`config.mk`:
```
export PLATFORM = asap7
export DESIGN_NAME = wb_mem_bist_flat
export DESIGN_NICKNAME = d
export VERILOG_FILES = /design/src/rtl/wb_mem_bist_if.sv /design/src/rtl/wb_mem_bist.sv /design/src/flat_wrapper.sv
export SDC_FILE = /design/constraint.sdc
export NUM_CORES = 1
export LEC_CHECK = 0
export BUFFER_PORTS_ARGS = -buffer_cell BUFx2_ASAP7_75t_R
export CAP_MARGIN = 5
export CORE_UTILIZATION = 45
export CORNER = BC
export DETAILED_ROUTE_END_ITERATION = 16
export PLACE_DENSITY = 0.68
export RECOVER_POWER = 25
export SETUP_SLACK_MARGIN = 5.0
export SYNTH_ARGS = -nofsm -noshare
export SYNTH_HDL_FRONTEND = slang
export SYNTH_SLANG_ARGS = --single-unit
```
`constraint.sdc`:
```
# times in ps, capacitances in fF
create_clock -name wb_clk_i -period 705 [get_ports wb_clk_i]
set_input_delay 35.25 -clock wb_clk_i [delete_from_list [all_inputs] [get_ports wb_clk_i]]
set_output_delay 35.25 -clock wb_clk_i [all_outputs]
set_load 5 [all_outputs]
```
`src/rtl/wb_mem_bist_if.sv`:
```
// Wishbone B3 classic bus between the BIST initiator and the memory slave.
interface wb_mem_bist_if;
  logic        cyc;
  logic        stb;
  logic        we;
  logic [3:0]  sel;
  logic [31:0] adr;
  logic [31:0] dat_w;
  logic [31:0] dat_r;
  logic        ack;

  modport master (
    output cyc, stb, we, sel, adr, dat_w,
    input  dat_r, ack
  );

  modport slave (
    input  cyc, stb, we, sel, adr, dat_w,
    output dat_r, ack
  );
endinterface

```
`src/rtl/wb_mem_bist.sv`:
```
// Memory BIST: writes a seeded, address-dependent pattern over 2^IDX_W words,
// reads it back, and reports pass/fail, error count, first failure and timeout.
module wb_mem_bist #(
  parameter logic [31:0] ADDR_BASE = 32'h3000_0000,
  parameter int unsigned IDX_W     = 10,
  parameter int unsigned TIMEOUT   = 255
) (
  input  logic                 wb_clk_i,
  input  logic                 wb_rst_i,
  input  logic                 start_i,
  input  logic [31:0]          seed_i,
  wb_mem_bist_if.master        wbm,
  output logic                 busy_o,
  output logic                 done_o,
  output logic                 pass_o,
  output logic                 timeout_o,
  output logic [15:0]          err_count_o,
  output logic [31:0]          fail_addr_o,
  output logic [31:0]          fail_data_o
);

  localparam int unsigned CNT_W = 16;
  localparam int unsigned ERR_W = 16;
  localparam logic [IDX_W-1:0] IDX_LAST  = {IDX_W{1'b1}};
  localparam logic [CNT_W-1:0] TMO_LIMIT = CNT_W'(TIMEOUT);
  localparam logic [ERR_W-1:0] ERR_MAX   = {ERR_W{1'b1}};

  typedef enum logic [2:0] {
    IDLE  = 3'd0,
    WRITE = 3'd1,
    WGAP  = 3'd2,
    READ  = 3'd3,
    RGAP  = 3'd4,
    DONE  = 3'd5
  } state_t;

  state_t             state_q, state_d;
  logic [IDX_W-1:0]   idx_q, idx_d;
  logic [31:0]        seed_q, seed_d;
  logic [CNT_W-1:0]   tmo_q, tmo_d;
  logic [ERR_W-1:0]   err_q, err_d;
  logic [31:0]        faddr_q, faddr_d;
  logic [31:0]        fdata_q, fdata_d;

  logic               cyc_q, cyc_d;
  logic               stb_q, stb_d;
  logic               we_q, we_d;
  logic [3:0]         sel_q, sel_d;
  logic [31:0]        adr_q, adr_d;
  logic [31:0]        dat_q, dat_d;

  logic               busy_q, busy_d;
  logic               done_q, done_d;
  logic               pass_q, pass_d;
  logic               tflag_q, tflag_d;
  logic [ERR_W-1:0]   err_out_q, err_out_d;
  logic [31:0]        faddr_out_q, faddr_out_d;
  logic [31:0]        fdata_out_q, fdata_out_d;

  logic               launch_c;
  logic               launch_we_c;
  logic [IDX_W-1:0]   launch_idx_c;
  logic               drop_c;
  logic               finish_c;

  // Test pattern: seed xor {~i, i} with i zero-extended to 16 bits.
  function automatic logic [31:0] pattern(input logic [31:0] seed, input logic [IDX_W-1:0] idx);
    logic [15:0] i16;
    i16 = 16'(idx);
    return seed ^ {~i16, i16};
  endfunction

  // Byte address of a word index; wraps mod 2^32.
  function automatic logic [31:0] word_addr(input logic [IDX_W-1:0] idx);
    return ADDR_BASE + (32'(idx) << 2);
  endfunction

  // Next-state, bus launch/drop and result bookkeeping.
  always_comb begin
    state_d      = state_q;
    idx_d        = idx_q;
    seed_d       = seed_q;
    tmo_d        = tmo_q;
    err_d        = err_q;
    faddr_d      = faddr_q;
    fdata_d      = fdata_q;
    cyc_d        = cyc_q;
    stb_d        = stb_q;
    we_d         = we_q;
    sel_d        = sel_q;
    adr_d        = adr_q;
    dat_d        = dat_q;
    busy_d       = busy_q;
    done_d       = done_q;
    pass_d       = pass_q;
    tflag_d      = tflag_q;
    err_out_d    = err_out_q;
    faddr_out_d  = faddr_out_q;
    fdata_out_d  = fdata_out_q;
    launch_c     = 1'b0;
    launch_we_c  = 1'b0;
    launch_idx_c = idx_q;
    drop_c       = 1'b0;
    finish_c     = 1'b0;

    case (state_q)
      IDLE, DONE: begin
        if (start_i) begin
          seed_d       = seed_i;
          err_d        = '0;
          faddr_d      = '0;
          fdata_d      = '0;
          done_d       = 1'b0;
          pass_d       = 1'b0;
          tflag_d      = 1'b0;
          err_out_d    = '0;
          faddr_out_d  = '0;
          fdata_out_d  = '0;
          busy_d       = 1'b1;
          launch_c     = 1'b1;
          launch_we_c  = 1'b1;
          launch_idx_c = '0;
          state_d      = WRITE;
        end
      end
      WRITE: begin
        if (wbm.ack) begin
          drop_c  = 1'b1;
          state_d = WGAP;
        end else if (tmo_q == TMO_LIMIT) begin
          tflag_d  = 1'b1;
          finish_c = 1'b1;
        end else begin
          tmo_d = tmo_q + CNT_W'(1);
        end
      end
      WGAP: begin
        launch_c = 1'b1;
        if (idx_q == IDX_LAST) begin
          launch_we_c  = 1'b0;
          launch_idx_c = '0;
          state_d      = READ;
        end else begin
          launch_we_c  = 1'b1;
          launch_idx_c = idx_q + IDX_W'(1);
          state_d      = WRITE;
        end
      end
      READ: begin
        if (wbm.ack) begin
          drop_c  = 1'b1;
          state_d = RGAP;
          if (wbm.dat_r != pattern(seed_q, idx_q)) begin
            if (err_q == '0) begin
              faddr_d = adr_q;
              fdata_d = wbm.dat_r;
            end
            if (err_q != ERR_MAX) begin
              err_d = err_q + ERR_W'(1);
            end
          end
        end else if (tmo_q == TMO_LIMIT) begin
          tflag_d  = 1'b1;
          finish_c = 1'b1;
        end else begin
          tmo_d = tmo_q + CNT_W'(1);
        end
      end
      RGAP: begin
        if (idx_q == IDX_LAST) begin
          finish_c = 1'b1;
        end else begin
          launch_c     = 1'b1;
          launch_we_c  = 1'b0;
          launch_idx_c = idx_q + IDX_W'(1);
          state_d      = READ;
        end
      end
      default: begin
        state_d = IDLE;
      end
    endcase

    // Results become visible together on the edge that enters DONE.
    if (finish_c) begin
      state_d     = DONE;
      drop_c      = 1'b1;
      busy_d      = 1'b0;
      done_d      = 1'b1;
      pass_d      = (err_d == '0) && !tflag_d;
      err_out_d   = err_d;
      faddr_out_d = faddr_d;
      fdata_out_d = fdata_d;
    end

    if (drop_c) begin
      cyc_d = 1'b0;
      stb_d = 1'b0;
      we_d  = 1'b0;
      sel_d = 4'h0;
    end

    if (launch_c) begin
      idx_d = launch_idx_c;
      cyc_d = 1'b1;
      stb_d = 1'b1;
      we_d  = launch_we_c;
      sel_d = 4'hF;
      adr_d = word_addr(launch_idx_c);
      dat_d = pattern(seed_d, launch_idx_c);
      tmo_d = '0;
    end
  end

  // State and registered outputs; reset abandons any test in flight.
  always_ff @(posedge wb_clk_i) begin
    if (wb_rst_i) begin
      state_q     <= IDLE;
      idx_q       <= '0;
      seed_q      <= '0;
      tmo_q       <= '0;
      err_q       <= '0;
      faddr_q     <= '0;
      fdata_q     <= '0;
      cyc_q       <= 1'b0;
      stb_q       <= 1'b0;
      we_q        <= 1'b0;
      sel_q       <= 4'h0;
      adr_q       <= '0;
      dat_q       <= '0;
      busy_q      <= 1'b0;
      done_q      <= 1'b0;
      pass_q      <= 1'b0;
      tflag_q     <= 1'b0;
      err_out_q   <= '0;
      faddr_out_q <= '0;
      fdata_out_q <= '0;
    end else begin
      state_q     <= state_d;
      idx_q       <= idx_d;
      seed_q      <= seed_d;
      tmo_q       <= tmo_d;
      err_q       <= err_d;
      faddr_q     <= faddr_d;
      fdata_q     <= fdata_d;
      cyc_q       <= cyc_d;
      stb_q       <= stb_d;
      we_q        <= we_d;
      sel_q       <= sel_d;
      adr_q       <= adr_d;
      dat_q       <= dat_d;
      busy_q      <= busy_d;
      done_q      <= done_d;
      pass_q      <= pass_d;
      tflag_q     <= tflag_d;
      err_out_q   <= err_out_d;
      faddr_out_q <= faddr_out_d;
      fdata_out_q <= fdata_out_d;
    end
  end

  assign wbm.cyc     = cyc_q;
  assign wbm.stb     = stb_q;
  assign wbm.we      = we_q;
  assign wbm.sel     = sel_q;
  assign wbm.adr     = adr_q;
  assign wbm.dat_w   = dat_q;
  assign busy_o      = busy_q;
  assign done_o      = done_q;
  assign pass_o      = pass_q;
  assign timeout_o   = tflag_q;
  assign err_count_o = err_out_q;
  assign fail_addr_o = faddr_out_q;
  assign fail_data_o = fdata_out_q;

endmodule
```
`src/flat_wrapper.sv`:
```
// flat-port wrapper written by rule: the top's interface ports become plain ports
module wb_mem_bist_flat 
#(
  parameter logic [31:0] ADDR_BASE = 32'h3000_0000,
  parameter int unsigned IDX_W     = 10,
  parameter int unsigned TIMEOUT   = 255
)
  (wb_clk_i, wb_rst_i, start_i, seed_i, busy_o, done_o, pass_o, timeout_o, err_count_o, fail_addr_o, fail_data_o, wbm_cyc, wbm_stb, wbm_we, wbm_sel, wbm_adr, wbm_dat_w, wbm_dat_r, wbm_ack);
  wb_mem_bist_if wbm_i ();
  input  logic wb_clk_i;
  input  logic wb_rst_i;
  input  logic start_i;
  input  logic [31:0] seed_i;
  output logic busy_o;
  output logic done_o;
  output logic pass_o;
  output logic timeout_o;
  output logic [15:0] err_count_o;
  output logic [31:0] fail_addr_o;
  output logic [31:0] fail_data_o;
  output wire logic [$bits(wbm_i.cyc)-1:0] wbm_cyc;
  output wire logic [$bits(wbm_i.stb)-1:0] wbm_stb;
  output wire logic [$bits(wbm_i.we)-1:0] wbm_we;
  output wire logic [$bits(wbm_i.sel)-1:0] wbm_sel;
  output wire logic [$bits(wbm_i.adr)-1:0] wbm_adr;
  output wire logic [$bits(wbm_i.dat_w)-1:0] wbm_dat_w;
  input wire logic [$bits(wbm_i.dat_r)-1:0] wbm_dat_r;
  input wire logic [$bits(wbm_i.ack)-1:0] wbm_ack;
  assign wbm_cyc = wbm_i.cyc;
  assign wbm_stb = wbm_i.stb;
  assign wbm_we = wbm_i.we;
  assign wbm_sel = wbm_i.sel;
  assign wbm_adr = wbm_i.adr;
  assign wbm_dat_w = wbm_i.dat_w;
  assign wbm_i.dat_r = wbm_dat_r;
  assign wbm_i.ack = wbm_ack;
  wb_mem_bist #(.ADDR_BASE(ADDR_BASE), .IDX_W(IDX_W), .TIMEOUT(TIMEOUT)) u_core (.wb_clk_i(wb_clk_i), .wb_rst_i(wb_rst_i), .start_i(start_i), .seed_i(seed_i), .wbm(wbm_i), .busy_o(busy_o), .done_o(done_o), .pass_o(pass_o), .timeout_o(timeout_o), .err_count_o(err_count_o), .fail_addr_o(fail_addr_o), .fail_data_o(fail_data_o));
endmodule
```
# Word-level counts from Yosys, hierarchy flattened

Index checks and enable logic that the tools add are counted.

Flip-flop bits (word level): 295
Bits of input ports: 68
Output and inout bits: 155
Word-level logic and storage cells: 123

$add $sub $neg: 4
Eq/ne operators: 17
Mux-type cells: 59
Bitwise gates (word level): 6
Reduce and logical (&&, ||, !) cells: 17

Operator list:

| kind                   | count |
|---|---|
| $mux 32                | 14 |
| $pmux 32 s2            | 2 |
| $mux 16                | 7 |
| $xor 32x32->32         | 2 |
| $add 16x1->16 const B  | 2 |
| $logic_not 16->1       | 2 |
| $ne 32x32->1           | 1 |
| $not 10->16            | 2 |
| $pmux 16 s2            | 1 |
| $add 30x12->31 const A | 1 |
| $mux 10                | 3 |
| $pmux 10 s3            | 1 |
| $mux 1                 | 18 |
| $eq 16x8->1 const B    | 1 |
| $ne 16x16->1 const B   | 1 |
| $mux 3                 | 5 |
| $pmux 3 s5             | 1 |
| $ne 3x2->1 const B     | 4 |
| $add 10x1->10 const B  | 1 |
| $eq 10x10->1 const B   | 1 |
| $mux 4                 | 2 |
| $ne 2x2->1 const B     | 4 |
| $reduce_and 4->1       | 2 |
| $reduce_or 2->1        | 4 |
| 13 further kinds       | 21 |

# Logic depth before layout (Yosys ltp)

Gate-level depths: netlist of run 1.

Word-level depth: 9
Gate-level depth with buffers: 12
Depth with buffers taken out: 9

# Least setup slack after synthesis of run 1

OpenSTA, ideal clock, no wires.

Path type: flip-flop to flip-flop
From: register u_core.err_q[3]
To: register u_core.pass_q, in the netlist u_core.pass_o
Arrival: 309.7 ps
Path slack: 380.3 ps
Stages on the path, launching flop included: 10
Buffers on the path: 0
Cell sequence: DFFHQNx1 OR5x1 OR4x2 OR5x1 OR2x6 OR5x1 OA21x2 AOI22x1 AND5x1 AO21x2

Longest elaborated chain between the ends: 8

RTL lines:

| element                                              | line                                   | source |
|---|---|---|
| from (decl)                                          | wb_mem_bist.sv:41                      | `logic [ERR_W-1:0] err_q, err_d;` |
| from (signal assigned)                               | wb_mem_bist.sv:243                     | `err_q <= err_d;` |
| $add 16x1->16 / $ne 16x16->1 (equally long branches) | wb_mem_bist.sv:159, wb_mem_bist.sv:158 |  |
| $mux 16                                              | wb_mem_bist.sv:158                     | `if (err_q != ERR_MAX) begin` |
| $mux 16                                              | wb_mem_bist.sv:153                     | `if (wbm.dat_r != pattern(seed_q, idx_q)) begin` |
| $mux 16                                              | wb_mem_bist.sv:150                     | `if (wbm.ack) begin` |
| $pmux 16 s2 (*)                                      | wb_mem_bist.sv:106                     | `case (state_q)` |
| $logic_not 16->1 (*)                                 | wb_mem_bist.sv:190                     | `pass_d = (err_d == '0) && !tflag_d;` |
| $logic_and 1x1->1 (*)                                | wb_mem_bist.sv:190                     |  |
| $mux 1 (*)                                           | wb_mem_bist.sv:185                     | `if (finish_c) begin` |
| to (signal assigned)                                 | wb_mem_bist.sv:254                     | `pass_q <= pass_d;` |
| to (decl)                                            | wb_mem_bist.sv:54                      | `logic pass_q, pass_d;` |

Mark *: on every way between the ends. The rest lies on a longest branch, timed or not.
A chain may end at the register's enable or synchronous reset.

# Worst setup path after layout of run 1

From: register u_core.state_q[2]
To: register u_core.faddr_out_q[28], in the netlist u_core.fail_addr_o[28]

Longest elaborated chain between the ends: 5

RTL lines:

| element                                         | line               | source |
|---|---|---|
| from (decl)                                     | wb_mem_bist.sv:37  | `state_t state_q, state_d;` |
| from (signal assigned)                          | wb_mem_bist.sv:239 | `state_q <= state_d;` |
| $eq 3x1->1 / $eq 3x2->1 (equally long branches) | wb_mem_bist.sv:106 |  |
| $reduce_or 2->1 (no line)                       | --                 |  |
| $pmux 1 s2                                      | wb_mem_bist.sv:106 |  |
| $reduce_bool 2->1 (no line)                     | --                 |  |
| $reduce_and 2->1 (no line)                      | --                 |  |
| to (signal assigned)                            | wb_mem_bist.sv:257 | `faddr_out_q <= faddr_out_d;` |
| to (decl)                                       | wb_mem_bist.sv:57  | `logic [31:0] faddr_out_q, faddr_out_d;` |

Several ways; a longest one is shown, not always the timed one.

==> results of run 1 <==
-- per-layer routing --
metal,track usage [%],share of wire [%],vias up
M5,2.59,3.8,0
M4,2.98,10,175
M7,0,0,-
M6,0,0,0
M1,-,-,4695
M2,23.7,39,6459
M3,20.1,47,720
-- per-stage QoR --
step / total power [W] / cell area (sq um) / hold slack, ps / util, %
3_5_place_dp: 0.000953 / 182 / 33.4 / 49.0
4_1_cts: 0.00137 / 198 / 0.00476 / 53.6
3_3_place_gp: 0.000950 / 181 / 33.8 / 48.9
6_report: 0.00137 / 200 / 4.01 / 53.9
5_1_grt: 0.00140 / 200 / -0.0383 / 53.9
2_1_floorplan: 0.000904 / 170 / 32.7 / -
-- layout make-up --
class | instances | area, sq um
tie | 20 | 0.875
multi-input combinational | 695 | 77.7
clock buffer | 46 | 6.39
inverter | 173 | 7.58
timing repair buffer | 367 | 27.0
sequential | 260 | 75.8
clock inverter | 2 | 0.146
fill | 1822 | 171
tap | 142 | 4.14
-- placed cells by master, fill, tap and decap left out, drive strengths merged --
cell and count:
OR2 21, OR4 14, BUF 413, AO32 28
OR5 6, AND2 60, OAI21 23, OA211 14
INV 175, XOR2 14, OR3 42, OA21 13
TIELO 20, XNOR2 61, AND3 32, OA22 8
NOR2 86, AO221 4, DFFHQN 260, AOI221 1
NAND3 7, AO22 65, OAI22 37, NOR3 2
AO33 1, NAND2 51, AND5 4, AOI22 5
AO31 6, AOI21 14, AND4 9, AOI211 1
AO21 63, OA31 3
-- flip-flops by register name, summed over array words and instances (netlist names), 3 cells and up --
signal and cells:
u_core.fail_data_o 32, u_core.idx_q 9, u_core.tmo_q 16, u_core.state_q 3, u_core.err_q 16, u_core.seed_q 32, u_core.fdata_q 32, u_core.err_count_o 16
u_core.wbm.dat_w 32, u_core.faddr_q 32, u_core.fail_addr_o 32
-- cell families (layout without fill, tap and decap cells) --
group	Yosys count	after routing	synth area share (%)
simple gates	334	334	18.1
other cells	1	20	0.0259
xor+xnor	75	75	7.12
buf+inv	280	588	9.17
compound gates	286	286	20.7
flops	260	260	44.9
-- power groups by stage --
stage | clock, W | sequential [W] | combinational, W
floorplan | 0 | 0.000639 | 0.000265
global placement | 0 | 0.000646 | 0.000304
detailed placement | 0 | 0.000646 | 0.000307
CTS | 0.000418 | 0.000628 | 0.000325
global route | 0.000435 | 0.000630 | 0.000339
finish | 0.000415 | 0.000629 | 0.000326
-- worst register-to-register path: cells and delay by family (launching register included) --
kind                   cells  stage delay [ps]
flip-flops                 1               66
AO/OA/AOI/OAI              3              101
AND/OR/NAND/NOR            4              214
buffers and inverters      2               66
-- worst max path at each step --
stage / start / end / depth (start not counted)
finish: u_core.state_q[2] / u_core.fail_addr_o[28] / 9
global route: u_core.state_q[2] / u_core.fail_addr_o[28] / 9
CTS: u_core.state_q[2] / u_core.fail_addr_o[28] / 9
detailed placement: u_core.state_q[2] / u_core.fail_addr_o[28] / 9
global placement: u_core.state_q[2] / u_core.fail_addr_o[28] / 9
floorplan: u_core.err_q[3] / u_core.pass_o / 9
-- repair_timing --
action,4_1_cts,5_1_grt
hold buffers,143,16
hold endpoints to repair,115,16
setup endpoints to repair,0,0
==> flow_metrics.env, run 1 <==
export IMPL_outcome="completed"
export IMPL_firstDrtPassIters=4
export IMPL_path_buf_inv=2
export IMPL_synth_area_leaders="DFFHQNx1, XNOR2x2, AO22x1"
export IMPL_grt_total_usage_pct=10.1
export IMPL_grt_pass1_wl_microns=5940
export IMPL_nNetsFinal=1614
export IMPL_die_area_sq_um=457
export IMPL_ys_ff_latch=260
export IMPL_coreArea_sq_um=371
export IMPL_drive_gt1_share_pct=39.7
export IMPL_cts_htree_levels=1
export IMPL_r2r_slack_ps=247
export IMPL_synthTopCellsByCount="DFFHQNx1, INVx1, BUFx2, NOR2x1, AO22x1"
export IMPL_drv_slew=0
export IMPL_pwr_share_comb_pct=23.8
export IMPL_setup_viol=0
export IMPL_hold_class="input pin to flop"
export IMPL_wl_microns=3940
export IMPL_dp_cells=1498
export IMPL_grt_setup_unrepaired="false"
export IMPL_r2r_end="u_core.fail_addr_o[28]"
export IMPL_hold_violations=0
export IMPL_synth_top_cell_by_area="DFFHQNx1"
export IMPL_insertion_delay_ps=77
export IMPL_netlist_area_sq_um=169
export IMPL_peakVddDrop_mv=2.25
export IMPL_arrival_ps=522
export IMPL_grt_pass1_vias=11200
export IMPL_dp_hpwl_microns=2740
export IMPL_worstSetupPathType="flop to flop"
export IMPL_min_period_ps=458
export IMPL_viasPerCell=7.07
export IMPL_switchingPower_w=0.000392
export IMPL_switching_share_pct=28.6
export IMPL_required_ps=769
export IMPL_wl_m2_microns=1540
export IMPL_place_ws_ps=248
export IMPL_cts_root_buf="BUFx4"
export IMPL_p_int_w=0.000978
export IMPL_path_cells="INVx1 -> OR3x1 -> OR2x2 -> AO31x2 -> NOR2x1 -> OR3x1 -> BUFx3 -> OAI22x1 -> AO22x1"
export IMPL_fin_crit_sh_pct=64.9
export IMPL_cp_max_fo=39
export IMPL_tightest_slew_ps=221
export IMPL_gp_routability_congestion=0.553
export IMPL_critPathLaunchType="flop"
export IMPL_cts_sinks=260
export IMPL_drc=0
export IMPL_initial_core_util_pct=45.6
export IMPL_clockPowerShare_pct=30.3
export IMPL_avgSynthCellArea_sq_um=0.137
export IMPL_synth_top_area_share_pct=44.9
export IMPL_drt_iter0_drc=284
export IMPL_syn_to_final_growth_pct=18.1
export IMPL_synth_most_common_cell="DFFHQNx1"
export IMPL_power_density_mw_per_mm2=6860
export IMPL_wl_per_cell_microns=2.31
export IMPL_die_w_microns=21.4
export IMPL_yosysUniqueCellTypes=39
export IMPL_die_h_microns=21.4
export IMPL_finalNonFillerCells=1705
export IMPL_numPortBuffers=202
export IMPL_vias=12000
export IMPL_cts_tree="done"
export IMPL_dominantRegCellSynth="DFFHQNx1"
export IMPL_hold_path_end="u_core.fdata_q[4]"
export IMPL_fin_worst_skew_ps=6.59
export IMPL_ys_warnings_count=1
export IMPL_dr_wl_m3_microns=1850
export IMPL_slowest_stage="NOR2x1"
export IMPL_tns_ps=0
export IMPL_postRouteAntennaNets=0
export IMPL_cts_setup_buffers=0
export IMPL_cp_top_family="simple AND/OR/NAND/NOR gates"
export IMPL_max_freq_ghz=2.18
export IMPL_path_clk_slew_ps=12
export IMPL_hold_depth=4
export IMPL_hp_start="wbm_dat_r[4]"
export IMPL_max_cap_violations=0
export IMPL_rr_startpoint="u_core.state_q[2]"
export IMPL_cts_resized=0
export IMPL_grt_max_degree=80
export IMPL_cp_slowest_stage_delay_ps=83
export IMPL_rows=71
export IMPL_endpoint_kind="flop"
export IMPL_power_leakage_nw=122
export IMPL_r2r_worst_path_cells=9
export IMPL_synth_async_reset_ratio_pct=0
export IMPL_path_common_cell="OR3x1"
export IMPL_clockBufferDepth=3
export IMPL_cts_inserted_buffers=29
export IMPL_overflow=0
export IMPL_setup_ws_ps=247
export IMPL_ioPinCount=223
export IMPL_synthCells=1236
export IMPL_slew_headroom_pct=30.8
export IMPL_m4_length_microns=394
export IMPL_ys_seq_area_share_pct=44.9
export IMPL_n_antenna_cell=0
export IMPL_seq_power_share_pct=45.9
No activity file was read; power rests on OpenSTA's default activity.
==> inputs of run 2 (changes only) <==
==> constraint.sdc (replaced) <==
# times in ps, capacitances in fF
create_clock -name wb_clk_i -period 440 [get_ports wb_clk_i]
set_input_delay 22 -clock wb_clk_i [delete_from_list [all_inputs] [get_ports wb_clk_i]]
set_output_delay 22 -clock wb_clk_i [all_outputs]
set_load 5 [all_outputs]
==> flow_metrics.env, run 2 (synthesis gave the netlist of run 1 again) <==
export IMPL_wl_microns=4120
export IMPL_place_ws_ps=83.5
export IMPL_setup_viol=0
export IMPL_drive_gt1_share_pct=42.9
export IMPL_m4_length_microns=470
export IMPL_grt_setup_unrepaired="false"
export IMPL_cts_inserted_buffers=30
export IMPL_grt_pass1_wl_microns=6220
export IMPL_cp_max_fo=25
export IMPL_finalNonFillerCells=1793
export IMPL_cts_tree="done"
export IMPL_endpoint_kind="flop"
export IMPL_max_freq_ghz=2.79
export IMPL_path_clk_slew_ps=13
export IMPL_final_common_cell="BUFx2"
export IMPL_power_leakage_nw=128
export IMPL_crit_start="u_core.idx_q[4]"
export IMPL_cts_root_buf="BUFx4"
export IMPL_tightest_slew_ps=143
export IMPL_hold_class="input pin to flop"
export IMPL_postRouteAntennaNets=0
export IMPL_die_w_microns=21.4
export IMPL_slew_headroom_pct=55.3
export IMPL_wl_m2_microns=1570
export IMPL_viasPerCell=7.05
export IMPL_clockBufferDepth=3
export IMPL_numPortBuffers=202
export IMPL_dr_wl_m3_microns=1910
export IMPL_overflow=0
export IMPL_rows=71
export IMPL_setup_ws_ps=82.0
export IMPL_cts_setup_buffers=0
export IMPL_postCtsHoldBufs=229
export IMPL_cts_sinks=260
export IMPL_hold_violations=0
export IMPL_fillers=1832
export IMPL_fin_crit_sh_pct=81.4
export IMPL_gp_routability_congestion=0.565
export IMPL_drc=0
export IMPL_hp_start="wbm_dat_r[24]"
export IMPL_cts_htree_levels=1
export IMPL_rr_startpoint="u_core.idx_q[4]"
export IMPL_die_area_sq_um=457
export IMPL_cts_resized=0
export IMPL_ioPinCount=223
export IMPL_dp_cells=1505
export IMPL_min_period_ps=358
export IMPL_grt_pass1_vias=11700
export IMPL_fin_worst_skew_ps=6.56
export IMPL_outcome="completed"
export IMPL_hold_depth=5
export IMPL_wl_per_cell_microns=2.30
export IMPL_drv_slew=0
export IMPL_coreArea_sq_um=371
export IMPL_required_ps=505
export IMPL_die_h_microns=21.4
export IMPL_max_cap_violations=0
export IMPL_drt_iter0_drc=248
export IMPL_power_density_mw_per_mm2=11100
export IMPL_initial_core_util_pct=45.6
export IMPL_worstSetupPathType="flop to flop"
export IMPL_layout_common_cells="BUFx2, DFFHQNx1, INVx1"
export IMPL_critPathLaunchType="flop"
export IMPL_insertion_delay_ps=78
export IMPL_vias=12600
export IMPL_syn_to_final_growth_pct=22.5
export IMPL_firstDrtPassIters=4
export IMPL_tns_ps=0
export IMPL_r2r_worst_path_cells=10
export IMPL_peakVddDrop_mv=3.16
export IMPL_dp_hpwl_microns=2830
export IMPL_nNetsFinal=1699
export IMPL_arrival_ps=424
export IMPL_grt_total_usage_pct=10.6
export IMPL_n_antenna_cell=0
export IMPL_grt_max_degree=76
[run 2: cell type report]
cell class	count	area, sq um	area share (%)
repair buffers	451	33.2	16.0
multi-input cells	695	77.7	37.5
flip-flops and latches	260	75.8	36.6
clock buffers	51	7.46	3.60
inverters	173	7.58	3.66
clock inverters	1	0.321	0.155
well taps	142	4.14	2.00
tie cells	20	0.875	0.422
[run 2: worst paths after layout]
path	end	slack (ps)
worst max-delay path	u_core.fail_addr_o[29]	82
worst min-delay path	u_core.fdata_q[24]	4
worst max register to register	u_core.fail_addr_o[29]	82
worst min register to register	u_core.faddr_q[11]	34
[run 2: critical path, stage by stage, from the launching register on]
cell      delay (ps)
DFFHQNx1          49
INVx1             23
OR3x1             29
NAND2x1           13
AND4x1            36
AO31x2            39
NOR2x1            18
OR3x1             48
BUFx6f            31
OAI22x1           19
AO22x1            20
[run 2: report_power, final]
| group | leakage, nW | switching (W) | internal (W) |
|---|---|---|---|
| registers | 42.7 | 0.0000354 | 0.000971 |
| logic | 79.1 | 0.000292 | 0.000255 |
| clock network | 6.35 | 0.000321 | 0.000422 |
[run 2: per-layer routing]
metal	global-route usage (%)	part of all wire, %
M3	21.0	46
M7	0	0
M2	24.6	38
M5	2.87	4.1
M6	0	0
M4	3.49	11
[run 2: through the flow]
stage | hold slack [ps] | area (sq um) | util (%) | total power [W]
final | 3.57 | 207 | 55.9 | 0.00230
after global routing | 0.0346 | 207 | 55.9 | 0.00235
after CTS | 0.112 | 207 | 55.8 | 0.00230
after detailed placement | 33.5 | 182 | 49.1 | 0.00153
after global placement | 33.8 | 182 | 49.1 | 0.00152
after floorplan | 28.2 | 170 | - | 0.00145
==> inputs of run 3 (changes only) <==
--- a/config.mk
+++ b/config.mk
@@ -10,7 +10,7 @@
 export CORE_UTILIZATION = 45
 export CORNER = BC
 export DETAILED_ROUTE_END_ITERATION = 16
-export PLACE_DENSITY = 0.68
+export PLACE_DENSITY = 0.7
 export RECOVER_POWER = 25
 export SETUP_SLACK_MARGIN = 5.0
 export SYNTH_ARGS = -nofsm -noshare
==> constraint.sdc (replaced) <==
# times in ps, capacitances in fF
create_clock -name wb_clk_i -period 320 [get_ports wb_clk_i]
set_input_delay 16 -clock wb_clk_i [delete_from_list [all_inputs] [get_ports wb_clk_i]]
set_output_delay 16 -clock wb_clk_i [all_outputs]
set_load 5 [all_outputs]
==> flow_metrics.env, run 3 (synthesis gave the netlist of run 1 again) <==
export IMPL_coreArea_sq_um=371
export IMPL_postRouteAntennaNets=0
export IMPL_post_route_util_pct=56.8
export IMPL_r2r_slack_ps=16
export IMPL_cp_max_fo=11
export IMPL_gp_routability_congestion=0.580
export IMPL_ioPinCount=223
export IMPL_cts_root_buf="BUFx4"
export IMPL_firstDrtPassIters=4
export IMPL_min_period_ps=304
export IMPL_required_ps=385
export IMPL_viasPerCell=6.96
export IMPL_max_cap_violations=0
export IMPL_hold_path_end="u_core.seed_q[9]"
export IMPL_path_clk_slew_ps=13
export IMPL_wl_microns=4200
export IMPL_fin_worst_skew_ps=8.20
export IMPL_syn_to_final_growth_pct=24.6
export IMPL_max_freq_ghz=3.29
export IMPL_peakVddDrop_mv=4.24
export IMPL_die_area_sq_um=457
export IMPL_power_w=0.00313
export IMPL_path_common_cell="AND4x1"
export IMPL_final_common_cell="BUFx2"
export IMPL_path_cells="XOR2x2 -> AND4x1 -> AND3x1 -> AND4x1 -> AO31x2 -> NOR2x1 -> OR3x1 -> BUFx3 -> OAI22x1 -> AO22x1"
export IMPL_vias=12800
export IMPL_grt_pass1_wl_microns=6310
export IMPL_rr_startpoint="u_core.seed_q[11]"
export IMPL_arrival_ps=369
export IMPL_rows=71
export IMPL_power_density_mw_per_mm2=14900
export IMPL_wl_per_cell_microns=2.28
export IMPL_die_h_microns=21.4
export IMPL_setup_viol=0
export IMPL_nNetsFinal=1747
export IMPL_grt_setup_unrepaired="false"
export IMPL_cts_tree="done"
export IMPL_outcome="completed"
export IMPL_n_antenna_cell=0
export IMPL_fin_crit_sh_pct=95.0
export IMPL_drt_iter0_drc=275
export IMPL_grt_total_usage_pct=10.7
export IMPL_cts_setup_buffers=0
export IMPL_tns_ps=0
export IMPL_hold_depth=7
export IMPL_drc=0
export IMPL_slowest_stage="DFFHQNx1"
export IMPL_r2r_worst_path_cells=10
export IMPL_overflow=0
export IMPL_layout_common_cells="BUFx2, DFFHQNx1, INVx1"
export IMPL_die_w_microns=21.4
export IMPL_r2r_end="u_core.fail_addr_o[4]"
export IMPL_initial_core_util_pct=45.6
export IMPL_slew_headroom_pct=70.3
export IMPL_cts_inserted_buffers=29
export IMPL_tightest_slew_ps=95.2
export IMPL_critPathLaunchType="flop"
export IMPL_dp_hpwl_microns=2870
export IMPL_insertion_delay_ps=79
export IMPL_hold_violations=0
export IMPL_numPortBuffers=202
export IMPL_grt_max_degree=65
export IMPL_cts_sinks=260
export IMPL_cp_slowest_stage_delay_ps=42
export IMPL_grt_pass1_vias=12000
export IMPL_worstSetupPathType="flop to flop"
export IMPL_endpoint_kind="flop"
export IMPL_drv_slew=0
export IMPL_hp_start="seed_i[9]"
export IMPL_drive_gt1_share_pct=44.7
export IMPL_clockBufferDepth=3
export IMPL_hold_class="input pin to flop"
export IMPL_cts_htree_levels=1
export IMPL_power_leakage_nw=132
-- run 3: cell count changes in the layout (fill, tap and decap cells not counted), sizes merged --
cell and change:
BUF +47, CKINVDC -1, INV +1, OA211 +1
-- run 3: final cells by class --
| class | count | area [sq um] |
|---|---|---|
| clock buffers | 50 | 6.93 |
| clock inverters | 1 | 0.117 |
| fillers | 1816 | 160 |
| inverters | 173 | 7.58 |
| multi-input cells | 696 | 77.9 |
| flip-flops and latches | 260 | 75.8 |
| well taps | 142 | 4.14 |
| tie cells | 20 | 0.875 |
| repair buffers | 499 | 37.3 |
-- run 3: worst max path at each step --
stage / from / to / slack, ps / depth (start not counted)
after global placement: u_core.seed_q[11] / u_core.fail_data_o[12] / 14 / 9
after detailed placement: u_core.seed_q[11] / u_core.fail_data_o[13] / 13 / 9
after floorplan: u_core.err_q[0] / u_core.pass_o / 1 / 10
final: u_core.seed_q[11] / u_core.fail_addr_o[4] / 16 / 10
after global routing: u_core.seed_q[11] / u_core.fail_data_o[20] / 10 / 10
after CTS: u_core.seed_q[11] / u_core.fail_data_o[7] / 6 / 10
-- run 3: critical path, delay by kind of cell, from the launching register on --
family / cells / cell delay (ps)
and+or+nand+nor: 5 / 127
AOI/OAI and AO/OA: 3 / 56
DFF: 1 / 42
buffers and inverters: 1 / 32
xor gates and xnor gates: 1 / 28
-- run 3: stage by stage --
stage	cells	setup slack (ps)	hold slack, ps	cell area (sq um)
finish	1841	16.1	2.64	211
global route	1841	10.3	0.0691	211
CTS	1837	5.58	0.0447	210
detailed placement	1529	12.8	33.5	184
global placement	1529	14.5	33.6	184
floorplan	1255	1.36	22.2	170
-- run 3: per-layer routing --
metal | global-route usage (%) | vias up | wire, microns
M3 | 21.5 | 835 | 2000
M7 | 0 | - | 0
M2 | 24.6 | 6828 | 1540
M4 | 3.19 | 187 | 483
M5 | 2.87 | 2 | 177
M1 | - | 4967 | -
M6 | 0 | 0 | 1
-- run 3: what timing repair did --
action                                 in CTS  in global routing
endpoints found under the hold margin     138                  3
setup endpoints to repair                   0                 31
gates resized for setup                     0                  3
hold buffers                              257                  3
-- run 3: where the power goes --
group | switching (W) | internal, W
Sequential | 0.0000406 | 0.00133
Combinational | 0.000418 | 0.000371
Clock | 0.000436 | 0.000529
Total | 0.000895 | 0.00223
